This design was run with modified .lib files in place of the original ASAP7 PDK's. Gate delays, capacitances and power were changed (see the excerpt below), so these are not the results of the original ASAP7. The PDK's .lef, .gds and wire RC files are unchanged.

===== src/rtl/proc_mem_pkg.sv =====
// Shared types for the process memory: routing classes, FIFO entry layout and
// block-tracker states.
package proc_mem_pkg;

   localparam int unsigned PAWUSER_WIDTH = 4;

   typedef enum logic [1:0] {
      PASS   = 2'd0,
      DIVERT = 2'd1,
      BLOCK  = 2'd2
   } route_t;

   localparam int unsigned DEF_ID_W   = 4;
   localparam int unsigned DEF_ADDR_W = 32;
   localparam int unsigned DEF_LEN_W  = 8;

   typedef struct packed {
      logic [DEF_ID_W-1:0]      id;
      logic [DEF_ADDR_W-1:0]    addr;
      logic [DEF_LEN_W-1:0]     len;
      logic [PAWUSER_WIDTH-1:0] user;
   } proc_entry_t;

   typedef enum logic {
      BLK_IDLE   = 1'b0,
      BLK_WAIT_B = 1'b1
   } blk_state_t;

endpackage


===== src/rtl/proc_fifo.sv =====
// Circular show-ahead FIFO of entry_t words; pointers carry a wrap bit so full
// and empty are distinguishable without extra state.
module proc_fifo
   import proc_mem_pkg::*;
#(
   parameter int unsigned DEPTH   = 8,
   parameter type         entry_t = proc_entry_t
) (
   input  logic                     clk,
   input  logic                     rst,
   input  logic                     push_valid,
   output logic                     push_ready,
   input  entry_t                   push_data,
   output logic                     pop_valid,
   input  logic                     pop_ready,
   output entry_t                   pop_data,
   output logic                     full,
   output logic                     empty,
   output logic [$clog2(DEPTH):0]   count
);

   localparam int unsigned PW = $clog2(DEPTH);

   entry_t        mem [DEPTH];
   logic [PW:0]   wr_ptr_q, wr_ptr_d;
   logic [PW:0]   rd_ptr_q, rd_ptr_d;
   logic [PW:0]   count_q, count_d;
   logic          push_fire;
   logic          pop_fire;

   // Flags come from registered pointers only, so a pop never frees a slot
   // for a push in the same cycle.
   assign empty      = (wr_ptr_q == rd_ptr_q);
   assign full       = (wr_ptr_q[PW-1:0] == rd_ptr_q[PW-1:0]) &&
                       (wr_ptr_q[PW] != rd_ptr_q[PW]);
   assign push_ready = ~full;
   assign pop_valid  = ~empty;
   assign push_fire  = push_valid & push_ready;
   assign pop_fire   = pop_valid & pop_ready;
   assign pop_data   = mem[rd_ptr_q[PW-1:0]];
   assign count      = count_q;

   always_comb begin
      wr_ptr_d = wr_ptr_q;
      rd_ptr_d = rd_ptr_q;
      count_d  = count_q;
      if (push_fire) begin
         wr_ptr_d = wr_ptr_q + 1'b1;
      end
      if (pop_fire) begin
         rd_ptr_d = rd_ptr_q + 1'b1;
      end
      if (push_fire && !pop_fire) begin
         count_d = count_q + 1'b1;
      end else if (pop_fire && !push_fire) begin
         count_d = count_q - 1'b1;
      end
   end

   always_ff @(posedge clk) begin
      if (rst) begin
         wr_ptr_q <= '0;
         rd_ptr_q <= '0;
         count_q  <= '0;
      end else begin
         wr_ptr_q <= wr_ptr_d;
         rd_ptr_q <= rd_ptr_d;
         count_q  <= count_d;
      end
   end

   always_ff @(posedge clk) begin
      if (push_fire) begin
         mem[wr_ptr_q[PW-1:0]] <= push_data;
      end
   end

endmodule


===== src/rtl/proc_mem.sv =====
// Process memory: buffers diverted AW requests for replay on the merge path and
// tracks the single outstanding BLOCK transaction until its B response.
module proc_mem
   import proc_mem_pkg::*;
#(
   parameter int unsigned DEPTH         = 8,
   parameter int unsigned ADDR_W        = 32,
   parameter int unsigned ID_W          = 4,
   parameter int unsigned LEN_W         = 8,
   parameter int unsigned PAWUSER_WIDTH = proc_mem_pkg::PAWUSER_WIDTH
) (
   input  logic                     clk,
   input  logic                     rst,
   input  logic                     push_valid,
   output logic                     push_ready,
   input  logic [ID_W-1:0]          push_id,
   input  logic [ADDR_W-1:0]        push_addr,
   input  logic [LEN_W-1:0]         push_len,
   input  logic [PAWUSER_WIDTH-1:0] push_user,
   output logic                     pop_valid,
   input  logic                     pop_ready,
   output logic [ID_W-1:0]          pop_id,
   output logic [ADDR_W-1:0]        pop_addr,
   output logic [LEN_W-1:0]         pop_len,
   output logic [PAWUSER_WIDTH-1:0] pop_user,
   input  logic                     blk_start,
   input  logic [ID_W-1:0]          blk_id,
   input  logic                     m_bvalid,
   input  logic                     m_bready,
   input  logic [ID_W-1:0]          m_bid,
   output logic                     proc_full,
   output logic                     proc_empty,
   output logic [$clog2(DEPTH):0]   count,
   output logic                     block_fin,
   output logic                     blk_err
);

   typedef struct packed {
      logic [ID_W-1:0]          id;
      logic [ADDR_W-1:0]        addr;
      logic [LEN_W-1:0]         len;
      logic [PAWUSER_WIDTH-1:0] user;
   } entry_t;

   entry_t push_entry;
   entry_t pop_entry;

   assign push_entry = '{id: push_id, addr: push_addr, len: push_len, user: push_user};
   assign pop_id     = pop_entry.id;
   assign pop_addr   = pop_entry.addr;
   assign pop_len    = pop_entry.len;
   assign pop_user   = pop_entry.user;

   proc_fifo #(
      .DEPTH   (DEPTH),
      .entry_t (entry_t)
   ) u_fifo (
      .clk        (clk),
      .rst        (rst),
      .push_valid (push_valid),
      .push_ready (push_ready),
      .push_data  (push_entry),
      .pop_valid  (pop_valid),
      .pop_ready  (pop_ready),
      .pop_data   (pop_entry),
      .full       (proc_full),
      .empty      (proc_empty),
      .count      (count)
   );

   blk_state_t      state_q;
   logic [ID_W-1:0] blk_id_q;
   logic            block_fin_q;
   logic            blk_err_q;
   logic            b_hit;

   assign b_hit     = m_bvalid & m_bready & (m_bid == blk_id_q);
   assign block_fin = block_fin_q;
   assign blk_err   = blk_err_q;

   always_ff @(posedge clk) begin
      if (rst) begin
         state_q     <= BLK_IDLE;
         blk_id_q    <= '0;
         block_fin_q <= 1'b0;
         blk_err_q   <= 1'b0;
      end else begin
         block_fin_q <= 1'b0;
         unique case (state_q)
            BLK_IDLE: begin
               if (blk_start) begin
                  blk_id_q <= blk_id;
                  state_q  <= BLK_WAIT_B;
               end
            end
            BLK_WAIT_B: begin
               if (b_hit) begin
                  block_fin_q <= 1'b1;
                  // A new BLOCK arriving with the completion takes over the slot.
                  if (blk_start) begin
                     blk_id_q <= blk_id;
                  end else begin
                     state_q <= BLK_IDLE;
                  end
               end else if (blk_start) begin
                  blk_err_q <= 1'b1;
               end
            end
            default: state_q <= BLK_IDLE;
         endcase
      end
   end

endmodule


===== config.mk =====
export PLATFORM = asap7
export DESIGN_NAME = proc_mem
export DESIGN_NICKNAME = d
export VERILOG_FILES = /design/src/rtl/proc_mem_pkg.sv /design/src/rtl/proc_fifo.sv /design/src/rtl/proc_mem.sv
export SDC_FILE = /design/constraint.sdc
export NUM_CORES = 1
export LEC_CHECK = 0
export BC_NLDM_LIB_FILES = /design/modified/asap7sc7p5t_AO_RVT_FF_nldm_211120.lib /design/modified/asap7sc7p5t_INVBUF_RVT_FF_nldm_220122.lib /design/modified/asap7sc7p5t_OA_RVT_FF_nldm_211120.lib /design/modified/asap7sc7p5t_SIMPLE_RVT_FF_nldm_211120.lib /design/modified/asap7sc7p5t_SEQ_RVT_FF_nldm_220123.lib
export BUFFER_PORTS_ARGS = -buffer_cell BUFx2_ASAP7_75t_R
export CORE_UTILIZATION = 40
export CORNER = BC
export CTS_CLUSTER_DIAMETER = 30
export DETAILED_ROUTE_END_ITERATION = 8
export GPL_TIMING_DRIVEN = 1
export MAX_ROUTING_LAYER = M5
export PLACE_DENSITY_LB_ADDON = 0.05
export SKIP_LAST_GASP = 1
export SYNTH_ARGS = -nofsm -noshare
export SYNTH_HDL_FRONTEND = slang
export SYNTH_HIERARCHICAL = 1
export SYNTH_MINIMUM_KEEP_SIZE = 0
export SYNTH_SLANG_ARGS = --single-unit

===== constraint.sdc =====
# times in ps, capacitances in fF
create_clock -name clk -period 400 [get_ports clk]
set_input_delay 20 -clock clk [delete_from_list [all_inputs] [get_ports clk]]
set_output_delay 20 -clock clk [all_outputs]
set_load 2 [all_outputs]

===== asap7_excerpts/config.mk =====
# Some lines of asap7/config.mk
# The design's config.mk overrides what is set with ?=.
export DONT_USE_CELLS          = *x1p*_ASAP7* *xp*_ASAP7*
export DONT_USE_CELLS          += SDF* ICG*
export MIN_ROUTING_LAYER       ?= M2
export MIN_CLK_ROUTING_LAYER   ?= M4
export MAX_ROUTING_LAYER       ?= M7

===== asap7_excerpts/tech.lef =====
# Some lines of asap7/lef/asap7_tech_1x_201209.lef
LAYER M2
  TYPE ROUTING ;
  DIRECTION HORIZONTAL ;
  WIDTH 0.018 ;
  PITCH 0.045 0.036 ;
END M2
LAYER M3
  TYPE ROUTING ;
  DIRECTION VERTICAL ;
  PITCH 0.036 ;
  WIDTH 0.018 ;
END M3
LAYER M4
  TYPE ROUTING ;
  DIRECTION HORIZONTAL ;
  PITCH 0.048 ;
  WIDTH 0.024 ;
END M4
LAYER M5
  TYPE ROUTING ;
  DIRECTION VERTICAL ;
  PITCH 0.048 ;
  WIDTH 0.024 ;
END M5
LAYER M6
  TYPE ROUTING ;
  DIRECTION HORIZONTAL ;
  PITCH 0.064 ;
  WIDTH 0.032 ;
END M6
LAYER M7
  TYPE ROUTING ;
  DIRECTION VERTICAL ;
  PITCH 0.064 ;
  WIDTH 0.032 ;
  TYPE ROUTING ;
  DIRECTION VERTICAL ;
END M7
# Some lines of asap7/lef/asap7sc7p5t_28_R_1x_220121a.lef
SITE asap7sc7p5t
  CLASS CORE ;
  SIZE 0.054 BY 0.270 ;
END asap7sc7p5t

===== asap7_excerpts/setRC.tcl =====
# Some lines of asap7/setRC.tcl
# kohm/um and fF/um, for estimates until the routed wires are extracted.
set_layer_rc -layer M2 -resistance 4.62311E-02 -capacitance 1.84542E-01
set_layer_rc -layer M3 -resistance 3.63251E-02 -capacitance 1.53955E-01
set_layer_rc -layer M4 -resistance 2.03083E-02 -capacitance 1.89434E-01
set_layer_rc -layer M5 -resistance 1.93005E-02 -capacitance 1.71593E-01
set_layer_rc -layer M6 -resistance 1.18619E-02 -capacitance 1.76146E-01
set_layer_rc -layer M7 -resistance 1.25311E-02 -capacitance 1.47030E-01
set_wire_rc -signal -resistance 3.23151E-02 -capacitance 1.73323E-01
set_wire_rc -clock -resistance 5.13971E-02 -capacitance 1.44549E-01

===== asap7_excerpts/modified/cells.lib =====
/* modified .lib (not the original values) */
/* An excerpt, not the whole library; the values are the modified ones that the flow read. It holds,
   for a selection of cell families, the type with the most total area after synthesis (run 1). Some
   cells of the worst setup path after layout (run 1) are included. Some of that path's arcs have
   their delay table, with only the index points near the path's slews and loads. Further tables are
   examples, with their first few index points only. Units and nominal conditions, the same in each
   file, are given once. Everything else is left out. */
/* /design/modified/asap7sc7p5t_AO_RVT_FF_nldm_211120.lib (modified) */
library (asap7sc7p5t_AO_RVT_FF_nldm_211120) {
  delay_model : table_lookup;
  capacitive_load_unit (1,ff);
  leakage_power_unit : "1pW";
  time_unit : "1ps";
  voltage_unit : "1V";
  input_threshold_pct_fall : 50;
  input_threshold_pct_rise : 50;
  nom_voltage : 0.77;
  output_threshold_pct_fall : 50;
  output_threshold_pct_rise : 50;
  slew_lower_threshold_pct_fall : 10;
  slew_lower_threshold_pct_rise : 10;
  slew_upper_threshold_pct_fall : 90;
  slew_upper_threshold_pct_rise : 90;
  lu_table_template (delay_template_7x7_x1) {
    variable_1 : input_net_transition;
    variable_2 : total_output_net_capacitance;
  }
  cell (AO21x1_ASAP7_75t_R) {
    area : 0.08748;
    leakage_power () {
      value : 54.9501;
    }
    pin (Y) {
      direction : output;
      function : "(A1 * A2) + (B)";
      timing () {
        related_pin : "A1";
        timing_sense : positive_unate;
        timing_type : combinational;
        cell_rise (delay_template_7x7_x1) {
          index_1 ("5, 10");
          index_2 ("0.72, 1.44");
          values ( \
            "7.26024, 8.5996", \
            "7.7772, 9.11875" \
          );
        }
      }
    }
    pin (A1) {
      direction : input;
      capacitance : 0.818411;
    }
    pin (A2) {
      direction : input;
      capacitance : 0.837108;
    }
    pin (B) {
      direction : input;
      capacitance : 0.837491;
    }
  }
}
/* /design/modified/asap7sc7p5t_INVBUF_RVT_FF_nldm_220122.lib (modified) */
library (asap7sc7p5t_INVBUF_RVT_FF_nldm_211120) {
  lu_table_template (delay_template_7x7_x1) {
    variable_1 : input_net_transition;
    variable_2 : total_output_net_capacitance;
  }
  cell (BUFx2_ASAP7_75t_R) {
    area : 0.0729;
    leakage_power () {
      value : 98.2858;
    }
    pin (Y) {
      direction : output;
      function : "A";
      timing () {
        related_pin : "A";
        timing_sense : positive_unate;
        timing_type : combinational;
        cell_fall (delay_template_7x7_x1) {
          index_1 ("5, 10, 20");
          index_2 ("1.44, 2.88");
          values ( \
            "7.63521, 8.89513", \
            "8.56881, 9.82971", \
            "10.3504, 11.6163" \
          );
        }
      }
    }
    pin (A) {
      direction : input;
      capacitance : 0.675139;
    }
  }
  cell (BUFx6f_ASAP7_75t_R) {
    area : 0.1458;
    pin (Y) {
      direction : output;
      function : "A";
      timing () {
        related_pin : "A";
        timing_sense : positive_unate;
        timing_type : combinational;
        cell_fall (delay_template_7x7_x1) {
          index_1 ("40, 80");
          index_2 ("46.08, 92.16, 184.32");
          values ( \
            "22.6181, 33.0081, 53.7036", \
            "26.474, 36.8913, 57.5734" \
          );
        }
      }
    }
    pin (A) {
      direction : input;
      capacitance : 1.5598;
    }
  }
  cell (INVx1_ASAP7_75t_R) {
    area : 0.04374;
    leakage_power () {
      value : 25.1145;
    }
    pin (Y) {
      direction : output;
      function : "!A";
      timing () {
        related_pin : "A";
        timing_sense : negative_unate;
        timing_type : combinational;
        cell_rise (delay_template_7x7_x1) {
          index_1 ("5, 10, 20");
          index_2 ("0.72, 1.44");
          values ( \
            "3.96401, 5.47127", \
            "5.09206, 6.75476", \
            "6.68848, 8.89704" \
          );
        }
      }
    }
    pin (A) {
      direction : input;
      capacitance : 0.957202;
    }
  }
}
/* /design/modified/asap7sc7p5t_OA_RVT_FF_nldm_211120.lib (modified) */
library (asap7sc7p5t_OA_RVT_FF_nldm_211120) {
  lu_table_template (delay_template_7x7_x1) {
    variable_1 : input_net_transition;
    variable_2 : total_output_net_capacitance;
  }
  power_lut_template (power_template_7x7_x1) {
    variable_1 : input_transition_time;
    variable_2 : total_output_net_capacitance;
  }
  cell (OA211x2_ASAP7_75t_R) {
    area : 0.11664;
    pin (Y) {
      direction : output;
      function : "(A1 * B * C) + (A2 * B * C)";
      timing () {
        related_pin : "A2";
        timing_sense : positive_unate;
        timing_type : combinational;
        cell_fall (delay_template_7x7_x1) {
          index_1 ("80, 160, 320");
          index_2 ("1.44, 2.88");
          values ( \
            "21.9627, 23.5465", \
            "28.5359, 30.266", \
            "38.2363, 40.1509" \
          );
        }
      }
    }
    pin (A1) {
      direction : input;
      capacitance : 0.784691;
    }
    pin (A2) {
      direction : input;
      capacitance : 0.827108;
    }
    pin (B) {
      direction : input;
      capacitance : 0.633675;
    }
    pin (C) {
      direction : input;
      capacitance : 0.648528;
    }
  }
  cell (OA21x2_ASAP7_75t_R) {
    area : 0.10206;
    leakage_power () {
      value : 140.888;
    }
    pin (Y) {
      direction : output;
      function : "(A1 * B) + (A2 * B)";
      internal_power () {
        related_pin : "B";
        when : "(!A1 * A2)";
        rise_power (power_template_7x7_x1) {
          index_1 ("5, 10");
          index_2 ("1.44, 2.88");
          values ( \
            "0.225522, 0.235959", \
            "0.219394, 0.229138" \
          );
        }
      }
    }
    pin (A1) {
      direction : input;
      capacitance : 0.896618;
    }
    pin (A2) {
      direction : input;
      capacitance : 0.94031;
    }
    pin (B) {
      direction : input;
      capacitance : 0.922665;
    }
  }
}
/* /design/modified/asap7sc7p5t_SIMPLE_RVT_FF_nldm_211120.lib (modified) */
library (asap7sc7p5t_SIMPLE_RVT_FF_nldm_250407) {
  lu_table_template (delay_template_7x7) {
    variable_1 : input_net_transition;
    variable_2 : total_output_net_capacitance;
  }
  power_lut_template (power_template_7x7) {
    variable_1 : input_transition_time;
    variable_2 : total_output_net_capacitance;
  }
  cell (AND2x2_ASAP7_75t_R) {
    area : 0.08748;
    cell_leakage_power : 77.6811;
    leakage_power () {
      value : 77.6811;
    }
    pin (Y) {
      direction : output;
      function : "(A * B)";
      timing () {
        related_pin : "A";
        timing_sense : positive_unate;
        timing_type : combinational;
        cell_rise (delay_template_7x7) {
          index_1 ("5, 10, 20");
          index_2 ("1.44, 2.88");
          values ( \
            "13.9268, 16.3115", \
            "14.8564, 17.2388", \
            "16.5154, 18.9104" \
          );
        }
      }
    }
    pin (A) {
      direction : input;
      capacitance : 0.706909;
    }
    pin (B) {
      direction : input;
      capacitance : 0.721264;
    }
  }
  cell (FAx1_ASAP7_75t_R) {
    area : 0.20412;
    cell_leakage_power : 168.699;
    leakage_power () {
      value : 168.699;
    }
    pin (CON) {
      direction : output;
      function : "(!A * !B) + (!A * !CI) + (!B * !CI)";
      timing () {
        related_pin : "A";
        timing_sense : negative_unate;
        timing_type : combinational;
        cell_rise (delay_template_7x7) {
          index_1 ("5, 10, 20");
          index_2 ("0.72, 1.44");
          values ( \
            "12.782, 16.2217", \
            "14.0144, 17.4656", \
            "16.2688, 19.7199" \
          );
        }
      }
    }
    pin (SN) {
      direction : output;
      function : "(A * B * !CI) + (A * !B * CI) + (!A * B * CI) + (!A * !B * !CI)";
    }
    pin (A) {
      direction : input;
      capacitance : 2.26804;
    }
    pin (B) {
      direction : input;
      capacitance : 2.4886;
    }
    pin (CI) {
      direction : input;
      capacitance : 1.83293;
    }
  }
  cell (NAND2x1_ASAP7_75t_R) {
    area : 0.08748;
    cell_leakage_power : 56.2276;
    leakage_power () {
      value : 56.2276;
    }
    pin (Y) {
      direction : output;
      function : "(!A) + (!B)";
      timing () {
        related_pin : "A";
        timing_sense : negative_unate;
        timing_type : combinational;
        cell_rise (delay_template_7x7) {
          index_1 ("5, 10");
          index_2 ("0.72, 1.44, 2.88");
          values ( \
            "4.65296, 5.85432, 8.18958", \
            "5.63639, 6.84492, 9.19608" \
          );
        }
      }
      internal_power () {
        related_pin : "B";
        rise_power (power_template_7x7) {
          index_1 ("5, 10, 20");
          index_2 ("0.72, 1.44, 2.88");
          values ( \
            "0.204604, 0.223698, 0.241169", \
            "0.186611, 0.203177, 0.222446", \
            "0.18025, 0.19016, 0.203456" \
          );
        }
      }
    }
    pin (A) {
      direction : input;
      capacitance : 1.13293;
    }
    pin (B) {
      direction : input;
      capacitance : 1.13458;
    }
  }
  cell (NOR2x1_ASAP7_75t_R) {
    area : 0.08748;
    cell_leakage_power : 57.7999;
    leakage_power () {
      value : 57.7999;
    }
    pin (Y) {
      direction : output;
      function : "(!A * !B)";
      timing () {
        related_pin : "A";
        timing_sense : negative_unate;
        timing_type : combinational;
        cell_rise (delay_template_7x7) {
          index_1 ("5, 10");
          index_2 ("0.72, 1.44, 2.88");
          values ( \
            "5.35426, 6.84497, 9.76061", \
            "6.316, 7.85429, 10.7845" \
          );
        }
      }
    }
    pin (A) {
      direction : input;
      capacitance : 1.19838;
    }
    pin (B) {
      direction : input;
      capacitance : 1.21461;
    }
  }
  cell (OR3x1_ASAP7_75t_R) {
    area : 0.08748;
    cell_leakage_power : 56.0612;
    leakage_power () {
      value : 56.0612;
    }
    pin (Y) {
      direction : output;
      function : "(A) + (B) + (C)";
      timing () {
        related_pin : "C";
        timing_sense : positive_unate;
        timing_type : combinational;
        cell_fall (delay_template_7x7) {
          index_1 ("5, 10");
          index_2 ("1.44, 2.88");
          values ( \
            "18.5216, 22.0568", \
            "19.2548, 22.7891" \
          );
        }
      }
    }
    pin (A) {
      direction : input;
      capacitance : 0.895562;
    }
    pin (B) {
      direction : input;
      capacitance : 0.840066;
    }
    pin (C) {
      direction : input;
      capacitance : 0.885387;
    }
  }
  cell (XOR2x2_ASAP7_75t_R) {
    area : 0.16038;
    cell_leakage_power : 124.599;
    leakage_power () {
      value : 124.599;
    }
    pin (Y) {
      direction : output;
      function : "(A * !B) + (!A * B)";
      timing () {
        related_pin : "A";
        timing_sense : non_unate;
        timing_type : combinational;
        cell_rise (delay_template_7x7) {
          index_1 ("5, 10, 20");
          index_2 ("1.44, 2.88, 5.76");
          values ( \
            "17.3685, 19.3123, 22.6213", \
            "18.4717, 20.4187, 23.727", \
            "20.3905, 22.339, 25.6494" \
          );
        }
      }
    }
    pin (A) {
      direction : input;
      capacitance : 1.03566;
    }
    pin (B) {
      direction : input;
      capacitance : 1.12501;
    }
  }
}
/* /design/modified/asap7sc7p5t_SEQ_RVT_FF_nldm_220123.lib (modified) */
library (asap7sc7p5t_SEQ_RVT_FF_nldm_220123) {
  lu_table_template (delay_template_7x7) {
    variable_1 : input_net_transition;
    variable_2 : total_output_net_capacitance;
  }
  power_lut_template (passive_power_template_7x1) {
    variable_1 : input_transition_time;
  }
  cell (DFFHQNx1_ASAP7_75t_R) {
    area : 0.2916;
    leakage_power () {
      value : 131.107;
    }
    pin (QN) {
      direction : output;
      function : "IQN";
    }
    pin (CLK) {
      direction : input;
      capacitance : 0.568991;
      internal_power () {
        when : "(!D * !QN)";
        fall_power (passive_power_template_7x1) {
          index_1 ("5, 10, 20");
          values ( \
            "0.642345, 0.63716, 0.632546" \
          );
        }
      }
    }
    pin (D) {
      direction : input;
      capacitance : 0.677272;
    }
    ff (IQN,IQNN) {
      clocked_on : "CLK";
      next_state : "!D";
    }
  }
  cell (DFFHQNx3_ASAP7_75t_R) {
    area : 0.32076;
    pin (QN) {
      direction : output;
      function : "IQN";
      timing () {
        related_pin : "CLK";
        timing_sense : non_unate;
        timing_type : rising_edge;
        cell_fall (delay_template_7x7) {
          index_1 ("5, 10");
          index_2 ("11.52, 23.04, 46.08");
          values ( \
            "57.846, 69.4401, 88.59", \
            "59.2747, 70.8682, 90.0208" \
          );
        }
      }
    }
    pin (CLK) {
      direction : input;
      capacitance : 0.56917;
    }
    pin (D) {
      direction : input;
      capacitance : 0.677589;
    }
    ff (IQN,IQNN) {
      clocked_on : "CLK";
      next_state : "!D";
    }
  }
}

# results with the modified .lib
Use of the excerpt's cells after synthesis (run 1).
Cells by type: DFFHQNx1 (count 406, area 118.390 µm²); NAND2x1 (count 388, area 33.942 µm²); OA21x2 (count 293, area 29.904 µm²); AO21x1 (count 199, area 17.409 µm²); OA211x2 (count 147, area 17.146 µm²); NOR2x1 (count 147, area 12.860 µm²); BUFx2 (count 159, area 11.591 µm²); INVx1 (count 171, area 7.480 µm²); OR3x1 (count 59, area 5.161 µm²); BUFx6f (count 8, area 1.166 µm²); AND2x2 (count 11, area 0.962 µm²); XOR2x2 (count 6, area 0.962 µm²); FAx1 (count 1, area 0.204 µm²); types not in the excerpt (22) (count 187, area 20.558 µm²); all cells (count 2182, area 277.734 µm²).

Cell delays on the worst setup path of the routed design (run 1). With extracted wires. A load is pins plus wire; the timer also models wire resistance, so a delay can differ from the table's value at that load.

Path type: register -> output. Launch clock arrival: 43.1 ps.

Arcs: DFFHQNx3 (arc CLK -> QN, edges rise -> fall, wire delay to the input 0.0 ps, slew at the input 8.6 ps, load 25.60 fF, cell delay 67.4 ps); BUFx6f (arc A -> Y, edges fall -> fall, wire delay to the input 8.9 ps, slew at the input 67.7 ps, load 128.65 fF, cell delay 19.1 ps); OA211x2 (arc A2 -> Y, edges fall -> fall, wire delay to the input 85.3 ps, slew at the input 268.6 ps, load 0.93 fF, cell delay 34.5 ps); OR3x1 (arc C -> Y, edges fall -> fall, wire delay to the input 0.1 ps, slew at the input 8.4 ps, load 1.60 fF, cell delay 19.3 ps); OA21x2 (arc B -> Y, edges fall -> fall, wire delay to the input 0.2 ps, slew at the input 12.2 ps, load 0.69 fF, cell delay 7.4 ps); BUFx2 (arc A -> Y, edges fall -> fall, wire delay to the input 0.0 ps, slew at the input 4.0 ps, load 2.27 fF, cell delay 8.1 ps).

Arrival time: 293.6 ps. Data required time: 380.0 ps. Slack: 86.4 ps.

# results with the modified .lib
==> flow_summary_export.csv, run 1 <==
group,metric,value,unit
run_status,status,"completed",
cells_and_area,final_layout_size_suffix_gt1_frac,0.394,
yosys,synthTopCellsByArea,"DFFHQNx1, NAND2x1, OA21x2",
power_and_ir_drop,pwr-share-clk,0.203,
power_and_ir_drop,powerDensity,16300,nW/um2
floorplanning,overall_die_height,28.4,um
detailed_routing,drt_pass1_iterations,3,
power_and_ir_drop,pwr-share-seq,0.447,
sta,rsz0062_at_grt,"no",
power_and_ir_drop,netSwitchingPower,1710,uW
cells_and_area,fillerInstances,3621,
global_routing,grt_usage,0.111,
cts,tritoncts,"done",
detailed_routing,drt-total-wl,5730,um
sta,count_of_final_setup_violators,0,
yosys,ys_seq_area_frac,0.426,
cts,ctsRootBufferMaster,"BUFx8",
sta,tns,0,ps
floorplanning,boundaryPins,121,
sta,hold_violations,0,
critical_path,cp_slowest_stage_delay,67,ps
yosys,yosysWarningCount,33,
place,gp_congestion,0.559,
critical_path,cp_top_family,"flip-flops",
power_and_ir_drop,p_comb_frac,0.350,
yosys,synth.largest_area_cell,"DFFHQNx1",
floorplanning,fp.dieArea,804,um2
sta,timing.clock.skew,8.90,ps
floorplanning,die_w,28.4,um
sta,max_slew_headroom_at_the_worst_pin,0.136,
cells_and_area,final_nets,2428,
critical_path,max_fanout_on_critical_path,115,
power_and_ir_drop,p_leak,0.183,uW
place,port_buffers,120,
critical_path,worst_ep_required_time,380,ps
global_routing,grt_start_max_net_pins,116,
yosys,ys_types,35,
critical_path,crit_path_arrival_time,294,ps
cells_and_area,commonest_cells_after_routing_fill_and_taps_aside,"DFFHQNx1, NAND2x1, BUFx2",
sta,max_clock_freq,3190,MHz
detailed_routing,detail_route.vias_per_cell,6.98,
global_routing,grt_overflow_total,0,
cts,clk_transition_reported_paths,10,ps
global_routing,grt_first_pass_wirelength,8970,um
critical_path,crit_type,"reg2out",
cells_and_area,commonest_non_fill_non_tap_cell_in_the_layout,"DFFHQNx1",
critical_path,timing.critical_path.to_type,"output pin",
power_and_ir_drop,intPower,3270,uW
global_routing,via_count_of_the_first_global_routing_pass,17167,
cts,h-tree-depth,1,
cts,cts_made_buffers,22,
flow_run,max_cap_violations,0,
yosys,postSynthNetCount,2246,
yosys,cell_area_after_technology_mapping,278,um2
critical_path,cp.buffers_inverters,2,
cells_and_area,antenna-diode-count,0,
cts,clk-insertion-delay-late,45,ps
critical_path,critical_path.slowest_cell,"DFFHQNx3",
place,placed_cells_incl_taps,2376,
detailed_routing,drt.antenna.violating_nets,0,
floorplanning,placeable_core_region,689,um2
yosys,ys_ff_latch,406,
yosys,syn_inst,2182,
critical_path,worstPathCellList,"BUFx6f > OA211x2 > OR3x1 > OA21x2 > BUFx2",
cts,clk_path_buf_depth,3,
detailed_routing,drc,0,
detailed_routing,vias,18312,
floorplanning,std_cell_rows,97,
cells_and_area,flow.area_growth_from_synthesis,9.75,%
cts,post_cts_resized,0,
place,detailed_place_hpwl,3380,um
sta,post-route-period-util,0.784,
critical_path,r2r_slack,118,ps
hold_path,classification_of_the_worst_slack_hold_path,"in2reg",
detailed_routing,routedWlPerCell,2.19,um
detailed_routing,dr.first_iter.drc_count,326,
sta,final_period_minus_worst_setup_slack,314,ps
power_and_ir_drop,p_sw_frac,0.344,
cells_and_area,fin_cells,2622,
floorplanning,initial_utilization,0.403,
critical_path,crit_path_start_kind,"register",
power_and_ir_drop,worst_ir_drop_vdd,5230,uV
yosys,netlist.area_leader.share,0.426,
cts,cts.sinks,406,
sta,worst_slew_pin_slew,276,ps
yosys,avgSynthCellArea,0.127,um2
sta,timing.final.max_slew_violations,0,
## cell families (layout without fill, tap and decap cells)
family / count (synthesis) / after routing / synth area share
xor+xnor: 15 / 15 / 0.00898
buf+inv: 385 / 582 / 0.0881
compound gates: 701 / 701 / 0.260
simple gates: 674 / 674 / 0.216
flops: 406 / 406 / 0.426
fa+ha+maj: 1 / 1 / 0.000735
## stage by stage
stage,hold slack (ps),util,area (um2),total power [uW],worst slack [ps]
2_1_floorplan,13.7,-,278,3750,174
3_3_place_gp,28.0,0.409,282,3940,132
3_5_place_dp,28.2,0.409,282,3940,128
4_1_cts,0.0509,0.442,305,5010,120
5_1_grt,0.157,0.443,305,5150,110
6_report,2.53,0.443,305,4980,86.4
## cell usage after synthesis (all sizes together)
master  number
DFFHQN     406
NAND2      388
OA21       293
BUF        212
AO21       199
INV        173
NOR2       147
OA211      147
OR3         59
OAI21       50
OR2         49
AND2        12
XOR2         9
AND3         7
XNOR2        6
AND4         5
AO221        4
AND5         3
AO211        2
AOI21        2
AOI22        2
NOR3         2
OR5          2
AO32         1
FA           1
OAI22        1
## power groups by stage
stage	combinational, uW	clock [uW]	sequential [uW]
final	1740	1010	2230
after global routing	1830	1070	2250
after CTS	1740	1030	2230
after detailed placement	1680	0	2260
after global placement	1680	0	2260
after floorplan	1520	0	2230
## final cells by class
cell class	instances	area, um2	share of cell area
clock buffers	28	7.51	0.0246
clock inverters	11	0.671	0.00220
inverters	173	7.65	0.0251
multi-input cells	1391	135	0.443
flip-flops and latches	406	118	0.389
well taps	243	7.09	0.0232
repair buffers	370	28.5	0.0934
## flip-flops by register name, indices dropped and copies added (netlist names), named ones only
name             flops
u_fifo/rd_ptr_q      4
blk_id_q             4
u_fifo/mem         384
u_fifo/wr_ptr_q      4
state_q              1
u_fifo/count         4
blk_err              1
block_fin            1
## layer usage
| metal | part of all wire | GRT usage | up-vias | wire length (um) |
|---|---|---|---|---|
| M7 | 0 | - | - | 0 |
| M6 | 0 | - | 0 | 0 |
| M5 | 0.015 | 0.0102 | 0 | 87 |
| M4 | 0.046 | 0.0141 | 104 | 266 |
| M3 | 0.47 | 0.170 | 484 | 2680 |
| M2 | 0.47 | 0.220 | 10242 | 2700 |
| M1 | - | - | 7482 | - |
## worst register-to-register path: stages, from the launching register on
cell      delay, ps
DFFHQNx1         66
XNOR2x1          23
AND4x2           46
INVx3            19
AND5x2           44
BUFx3            20
NOR2x1           44
AO21x1            8
## repair_timing
action,CTS,global route
hold buffers,206,1
setup buffers,0,0
hold endpoints to repair,398,1
setup endpoints to repair,0,0
## final timing paths
kind                            from                end  cells past startpoint
setup / recovery            register       pop_addr[18]                      5
hold / removal          push_user[3]   u_fifo/mem[4][3]                      4
setup reg to reg  u_fifo/wr_ptr_q[1]  u_fifo/mem[4][34]                      7
hold reg to reg     u_fifo/mem[6][7]   u_fifo/mem[6][7]                      2
(Power assumes the default switching activity.)
==> inputs of run 2 (changes only) <==
--- a/config.mk
+++ b/config.mk
@@ -5,6 +5,7 @@
 export SDC_FILE = /design/constraint.sdc
 export NUM_CORES = 1
 export LEC_CHECK = 0
+export ABC_AREA = 1
 export BC_NLDM_LIB_FILES = /design/modified/asap7sc7p5t_AO_RVT_FF_nldm_211120.lib /design/modified/asap7sc7p5t_INVBUF_RVT_FF_nldm_220122.lib /design/modified/asap7sc7p5t_OA_RVT_FF_nldm_211120.lib /design/modified/asap7sc7p5t_SIMPLE_RVT_FF_nldm_211120.lib /design/modified/asap7sc7p5t_SEQ_RVT_FF_nldm_220123.lib
 export BUFFER_PORTS_ARGS = -buffer_cell BUFx2_ASAP7_75t_R
 export CORE_UTILIZATION = 40
==> constraint.sdc (replaced) <==
# times in ps, capacitances in fF
create_clock -name clk -period 300 [get_ports clk]
set_input_delay 15 -clock clk [delete_from_list [all_inputs] [get_ports clk]]
set_output_delay 15 -clock clk [all_outputs]
set_load 2 [all_outputs]
# results with the modified .lib
==> run 2 against run 1 <==
Against the previous run:
- synthesized area rose by 0.26%
- flip-flop and latch count did not move
- clock skew fell by 3.1 ps
- via count rose by 2.6%
- critical endpoint is now pop_addr[26]
- critical path depth did not move
- highest routed layer unchanged
- clock power rose by 30%
==> flow_summary_export.csv, run 2 <==
group,metric,value,unit
run_status,status,"completed",
power_and_ir_drop,p_leak,0.191,uW
yosys,syn_inst,2234,
detailed_routing,drt.antenna.violating_nets,0,
cts,cts.sinks,406,
power_and_ir_drop,p_sw_frac,0.350,
power_and_ir_drop,pwr-share-seq,0.441,
yosys,cell_area_after_technology_mapping,278,um2
cells_and_area,fillerInstances,3593,
cells_and_area,final_layout_size_suffix_gt1_frac,0.297,
critical_path,max_fanout_on_critical_path,55,
detailed_routing,drc,0,
yosys,synth.cells.most_frequent,"DFFHQNx1, AO21x1, NAND2x1",
cts,ctsRootBufferMaster,"BUFx8",
sta,count_of_final_setup_violators,0,
sta,finalWorstSetupSlack,57.4,ps
sta,timing.clock.skew,5.76,ps
power_and_ir_drop,p_comb_frac,0.345,
power_and_ir_drop,pwr-share-clk,0.214,
detailed_routing,routed-wl-m3,2750,um
yosys,synthArstFlopShare,0,
global_routing,grt_usage,0.114,
critical_path,cp_slowest_stage_delay,75,ps
critical_path,cp.buffers_inverters,2,
yosys,synth.largest_area_cell,"DFFHQNx1",
cts,tritoncts,"done",
detailed_routing,m2_length,2750,um
place,detailed_place_hpwl,3600,um
place,port_buffers,120,
hold_path,hold_start,"push_user[1]",
cells_and_area,final_core_utilization,0.455,
power_and_ir_drop,worst_ir_drop_vdd,7400,uV
cts,clk-insertion-delay-late,41,ps
sta,worst_slew_pin_slew,140,ps
critical_path,cp_common_cell,"AO21x1",
global_routing,grt_overflow_total,0,
cells_and_area,finalInstanceArea,314,um2
yosys,synthTopCellsByArea,"DFFHQNx1, AO21x1, NAND2x1",
cts,clk_path_buf_depth,3,
detailed_routing,vias,18796,
global_routing,grt_start_max_net_pins,97,
sta,post-route-period-util,0.809,
hold_path,classification_of_the_worst_slack_hold_path,"in2reg",
yosys,postSynth.topFlopCell,"DFFHQNx1",
yosys,postSynthNetCount,2298,
detailed_routing,wl_m4,316,um
detailed_routing,drt-total-wl,5900,um
cts,cts_made_buffers,21,
critical_path,worst_ep_required_time,285,ps
place,dpl_worst_slack,66.4,ps
critical_path,cp_top_family,"flip-flops",
yosys,ys_types,28,
critical_path,reg2reg_from,"u_fifo/wr_ptr_q[2]",
detailed_routing,detail_route.vias_per_cell,6.71,
critical_path,crit_path_arrival_time,228,ps
critical_path,critical_path.slowest_cell,"DFFHQNx3",
place,area_after_detailed_placement,287,um2
detailed_routing,routedWlPerCell,2.11,um
sta,hold_violations,0,
floorplanning,placeable_core_region,690,um2
cts,clk_transition_reported_paths,14,ps
cells_and_area,final_nets,2607,
detailed_routing,drt_pass1_iterations,4,
cts,post_cts_resized,0,
place,gp_congestion,0.555,
sta,timing.final.max_slew_violations,0,
cells_and_area,commonest_non_fill_non_tap_cell_in_the_layout,"DFFHQNx1",
global_routing,via_count_of_the_first_global_routing_pass,17445,
sta,max_clock_freq,4120,MHz
cells_and_area,antenna-diode-count,0,
yosys,yosys.cell_count.top_type,"DFFHQNx1",
power_and_ir_drop,intPower,3970,uW
critical_path,crit_type,"reg2out",
yosys,avgSynthCellArea,0.125,um2
floorplanning,overall_die_height,28.4,um
power_and_ir_drop,powerDensity,19400,nW/um2
power_and_ir_drop,netSwitchingPower,2140,uW
flow_run,max_cap_violations,0,
floorplanning,initial_utilization,0.403,
yosys,ys_ff_latch,406,
yosys,yosysWarningCount,33,
floorplanning,std_cell_rows,97,
floorplanning,fp.dieArea,806,um2
global_routing,grt_first_pass_wirelength,9140,um
cells_and_area,commonest_cells_after_routing_fill_and_taps_aside,"DFFHQNx1, AO21x1, BUFx2",
detailed_routing,dr.first_iter.drc_count,361,
cts,h-tree-depth,1,
floorplanning,boundaryPins,121,
floorplanning,die_w,28.4,um
yosys,ys_seq_area_frac,0.425,
sta,final_period_minus_worst_setup_slack,243,ps
sta,rsz0062_at_grt,"no",
critical_path,worstPathCellList,"BUFx6f > OA211x2 > AO21x1 > AO21x1 > BUFx2",
critical_path,crit_path_start_kind,"register",
sta,max_slew_headroom_at_the_worst_pin,0.563,
cells_and_area,flip_flop_count_of_the_largest_register_all_copies_and_words_added,384,
critical_path,timing.critical_path.to_type,"output pin",
cells_and_area,flow.area_growth_from_synthesis,12.9,%
yosys,netlist.area_leader.share,0.425,
sta,tns,0,ps
## run 2: changes by cell type after synthesis, moves of 7 or more
cell     delta
INVx1      +96
OA21x2    -188
BUFx2      -56
NAND2x1    -82
AO21x1    +186
NAND3x1     +7
AOI21x1     +8
NOR2x1    +156
AND2x2     -10
OR2x2      -49
BUFx12f     +8
OR3x1      -58
OAI21x1    +53
## run 2: per-layer routing
layer,up-vias,global-route usage,share of wire
M7,-,-,0
M5,0,0.0110,0.015
M6,0,-,0
M4,92,0.0136,0.054
M1,7807,-,-
M3,585,0.174,0.47
M2,10312,0.226,0.47
## run 2: through the flow
| stage | instances | total power [uW] | hold slack, ps |
|---|---|---|---|
| after detailed placement | 2501 | 4750 | 24.0 |
| final | 2800 | 6110 | 2.63 |
| after floorplan | 2234 | 4470 | 14.1 |
| after global routing | 2800 | 6310 | 0.0829 |
| after global placement | 2501 | 4740 | 23.9 |
| after CTS | 2800 | 6160 | 0.0252 |
## run 2: cell type report
class                           instances  area (um2)  share of cell area
Clock buffer                           26        6.97              0.0222
Timing Repair Buffer                  446        35.1               0.112
Multi-Input combinational cell       1401         134               0.427
Clock inverter                         11       0.700             0.00223
Tap cell                              243        7.09              0.0225
Sequential cell                       406         118               0.377
Inverter                              267        11.7              0.0372
## run 2: power by group through the flow
| stage | sequential [uW] | combinational, uW | clock [uW] |
|---|---|---|---|
| 6_report | 2700 | 2110 | 1310 |
| 5_1_grt | 2710 | 2210 | 1380 |
| 3_3_place_gp | 2750 | 1990 | 0 |
| 3_5_place_dp | 2750 | 2000 | 0 |
| 4_1_cts | 2710 | 2110 | 1340 |
| 2_1_floorplan | 2720 | 1750 | 0 |
## run 2: worst paths after layout
| check | depth (start not counted) | slack (ps) | end |
|---|---|---|---|
| max reg2reg | 8 | 57 | u_fifo/mem[1][17] |
| min reg2reg | 2 | 37 | u_fifo/mem[5][29] |
| min | 5 | 3 | u_fifo/mem[6][1] |
| max | 5 | 57 | pop_addr[26] |
## run 2: cells by family (layout without fill, tap and decap cells)
logic type               count (synthesis)  in the layout  synth area share
AO/OA/AOI/OAI                          749            749             0.268
XOR/XNOR                                13             13           0.00770
adder cells (fa/ha/maj)                  1              1          0.000733
buffers and inverters                  427            750            0.0928
flip-flops                             406            406             0.425
AND/OR/NAND/NOR                        638            638             0.206
## run 2: worst min-delay path: cells and delay by family
| family | cells | cell delay [ps] |
|---|---|---|
| AOI/OAI and AO/OA | 1 | 9 |
| buffers and inverters | 4 | 30 |
## run 2: repair_timing
| action | CTS | global route |
|---|---|---|
| setup buffers | 0 | 0 |
| hold buffers | 262 | 0 |
| endpoints found under the hold margin | 327 | 0 |
==> inputs of run 3 (changes only) <==
==> constraint.sdc (replaced) <==
# times in ps, capacitances in fF
create_clock -name clk -period 250 [get_ports clk]
set_input_delay 12.5 -clock clk [delete_from_list [all_inputs] [get_ports clk]]
set_output_delay 12.5 -clock clk [all_outputs]
set_load 2 [all_outputs]
# results with the modified .lib
==> run 3 against run 2 <==
Against the previous run:
- register-to-register slack lost 40 ps
- core utilization rose by 0.60 points
- worst hold slack improved by 0.31 ps
- via count rose by 0.56%
- clock skew up 2.8 ps
- die area did not move
- first-iteration DRC count decreased by 4.4%
- flip-flop and latch count did not move
- routed wire length increased by 0.86%
- power increased by 20%
==> flow_summary_export.csv, run 3 (synthesis gave the netlist of run 2 again) <==
group,metric,value,unit
run_status,status,"completed",
cells_and_area,fin_cells,2845,
power_and_ir_drop,worst_ir_drop_vdd,7530,uV
sta,max_clock_freq,4300,MHz
place,port_buffers,120,
cells_and_area,flow.area_growth_from_synthesis,14.3,%
critical_path,cp_top_family,"simple AND/OR/NAND/NOR gates",
detailed_routing,drc,0,
detailed_routing,routed-wl-m3,2820,um
critical_path,cp.buffers_inverters,2,
detailed_routing,vias,18902,
cts,h-tree-depth,1,
power_and_ir_drop,netSwitchingPower,2550,uW
floorplanning,initial_utilization,0.403,
sta,count_of_final_setup_violators,0,
cts,ctsRootBufferMaster,"BUFx8",
cts,clk_transition_reported_paths,15,ps
sta,tns,0,ps
floorplanning,placeable_core_region,690,um2
sta,timing.final.max_slew_violations,0,
power_and_ir_drop,p_comb_frac,0.346,
critical_path,timing.critical_path.to_type,"register",
critical_path,worst_ep_required_time,281,ps
hold_path,classification_of_the_worst_slack_hold_path,"in2reg",
detailed_routing,m2_length,2720,um
detailed_routing,wl_m4,314,um
detailed_routing,routedWlPerCell,2.09,um
floorplanning,die_w,28.4,um
floorplanning,fp.dieArea,806,um2
place,placed_cells_incl_taps,2512,
global_routing,grt_start_max_net_pins,97,
power_and_ir_drop,p_leak,0.194,uW
critical_path,worstPathCellList,"XNOR2x1 > NAND3x2 > OAI21x1 > NOR2x2 > BUFx6f > NOR2x1 > AO21x1 > BUFx2",
place,gp_congestion,0.588,
global_routing,grt_overflow_total,0,
critical_path,crit_path_start_kind,"register",
cells_and_area,commonest_non_fill_non_tap_cell_in_the_layout,"BUFx2",
floorplanning,overall_die_height,28.4,um
detailed_routing,dr.first_iter.drc_count,345,
power_and_ir_drop,pwr-share-seq,0.441,
cts,tritoncts,"done",
cells_and_area,flip_flop_count_of_the_largest_register_all_copies_and_words_added,384,
global_routing,grt_usage,0.115,
cts,cts.repair_timing.setup_buffer_count,0,
power_and_ir_drop,pwr-share-clk,0.213,
sta,final_period_minus_worst_setup_slack,232,ps
power_and_ir_drop,powerDensity,23100,nW/um2
cts,ctsHoldBuffers,297,
cells_and_area,final_layout_size_suffix_gt1_frac,0.309,
sta,post-route-period-util,0.929,
cts,post_cts_resized,0,
cts,cts.sinks,406,
power_and_ir_drop,intPower,4800,uW
power_and_ir_drop,totalPowerFinal,7350,uW
sta,worst_hold_slack,2.94,ps
critical_path,cp_slowest_stage_delay,53,ps
flow_run,max_cap_violations,0,
detailed_routing,drt_pass1_iterations,4,
floorplanning,boundaryPins,121,
critical_path,max_fanout_on_critical_path,23,
cells_and_area,antenna-diode-count,0,
critical_path,crit_type,"reg2reg",
critical_path,critical_path.slowest_cell,"DFFHQNx1",
detailed_routing,drt.antenna.violating_nets,0,
critical_path,crit_path_arrival_time,264,ps
sta,hold_violations,0,
cells_and_area,commonest_cells_after_routing_fill_and_taps_aside,"BUFx2, DFFHQNx1, AO21x1",
detailed_routing,routed.top_layer,"M5",
sta,worst_slew_pin_slew,120,ps
sta,timing.clock.skew,8.52,ps
cts,clk_path_buf_depth,3,
global_routing,grt_first_pass_wirelength,9280,um
floorplanning,std_cell_rows,97,
global_routing,via_count_of_the_first_global_routing_pass,17673,
sta,max_slew_headroom_at_the_worst_pin,0.626,
detailed_routing,detail_route.vias_per_cell,6.64,
cts,clk-insertion-delay-late,45,ps
power_and_ir_drop,p_sw_frac,0.347,
sta,rsz0062_at_grt,"no",
detailed_routing,drt-total-wl,5950,um
cells_and_area,final_nets,2653,
cts,cts_made_buffers,21,
place,detailed_place_hpwl,3730,um
run 3: worst paths after layout:
path                                         start                 to  slack (ps)  depth (start not counted)
worst max-delay path            u_fifo/rd_ptr_q[0]  u_fifo/mem[2][25]          18                          8
worst max register to register  u_fifo/rd_ptr_q[0]  u_fifo/mem[2][25]          18                          8
worst min register to register   u_fifo/mem[1][44]  u_fifo/mem[1][44]          37                          2
worst min-delay path                 push_addr[30]  u_fifo/mem[0][42]           3                          5
run 3: power groups by stage:
stage / clock network (uW) / logic (uW) / registers, uW
2_1_floorplan: 0 / 2100 / 3260
3_3_place_gp: 0 / 2410 / 3300
3_5_place_dp: 0 / 2410 / 3300
4_1_cts: 1600 / 2560 / 3250
5_1_grt: 1660 / 2680 / 3270
6_report: 1560 / 2550 / 3240
run 3: routing by layer:
metal / vias up / global-route usage
M1: 7898 / -
M2: 10322 / 0.224
M3: 584 / 0.181
M4: 98 / 0.0130
M5: 0 / 0.0113
M6: 0 / -
M7: - / -
run 3: cell type report:
cell class / instances / area, um2
inverter: 267 / 11.7
clock inverter: 4 / 0.233
tap: 243 / 7.09
timing repair buffer: 492 / 39.2
fill: 3607 / 372
clock buffer: 32 / 7.51
sequential: 406 / 118
multi-input combinational: 1401 / 134
run 3: worst min-delay path, cell delays in order:
cell and delay, ps:
BUFx2 6, BUFx2 7, BUFx2 7, BUFx2 10
AO21x1 9
run 3: through the flow:
stage / instance area, um2 / util / worst slack [ps]
after floorplan: 278 / - / 69.8
after global placement: 289 / 0.419 / 37.6
after detailed placement: 289 / 0.419 / 34.8
after CTS: 318 / 0.461 / 25.6
after global routing: 318 / 0.461 / 16.5
final: 318 / 0.461 / 17.7
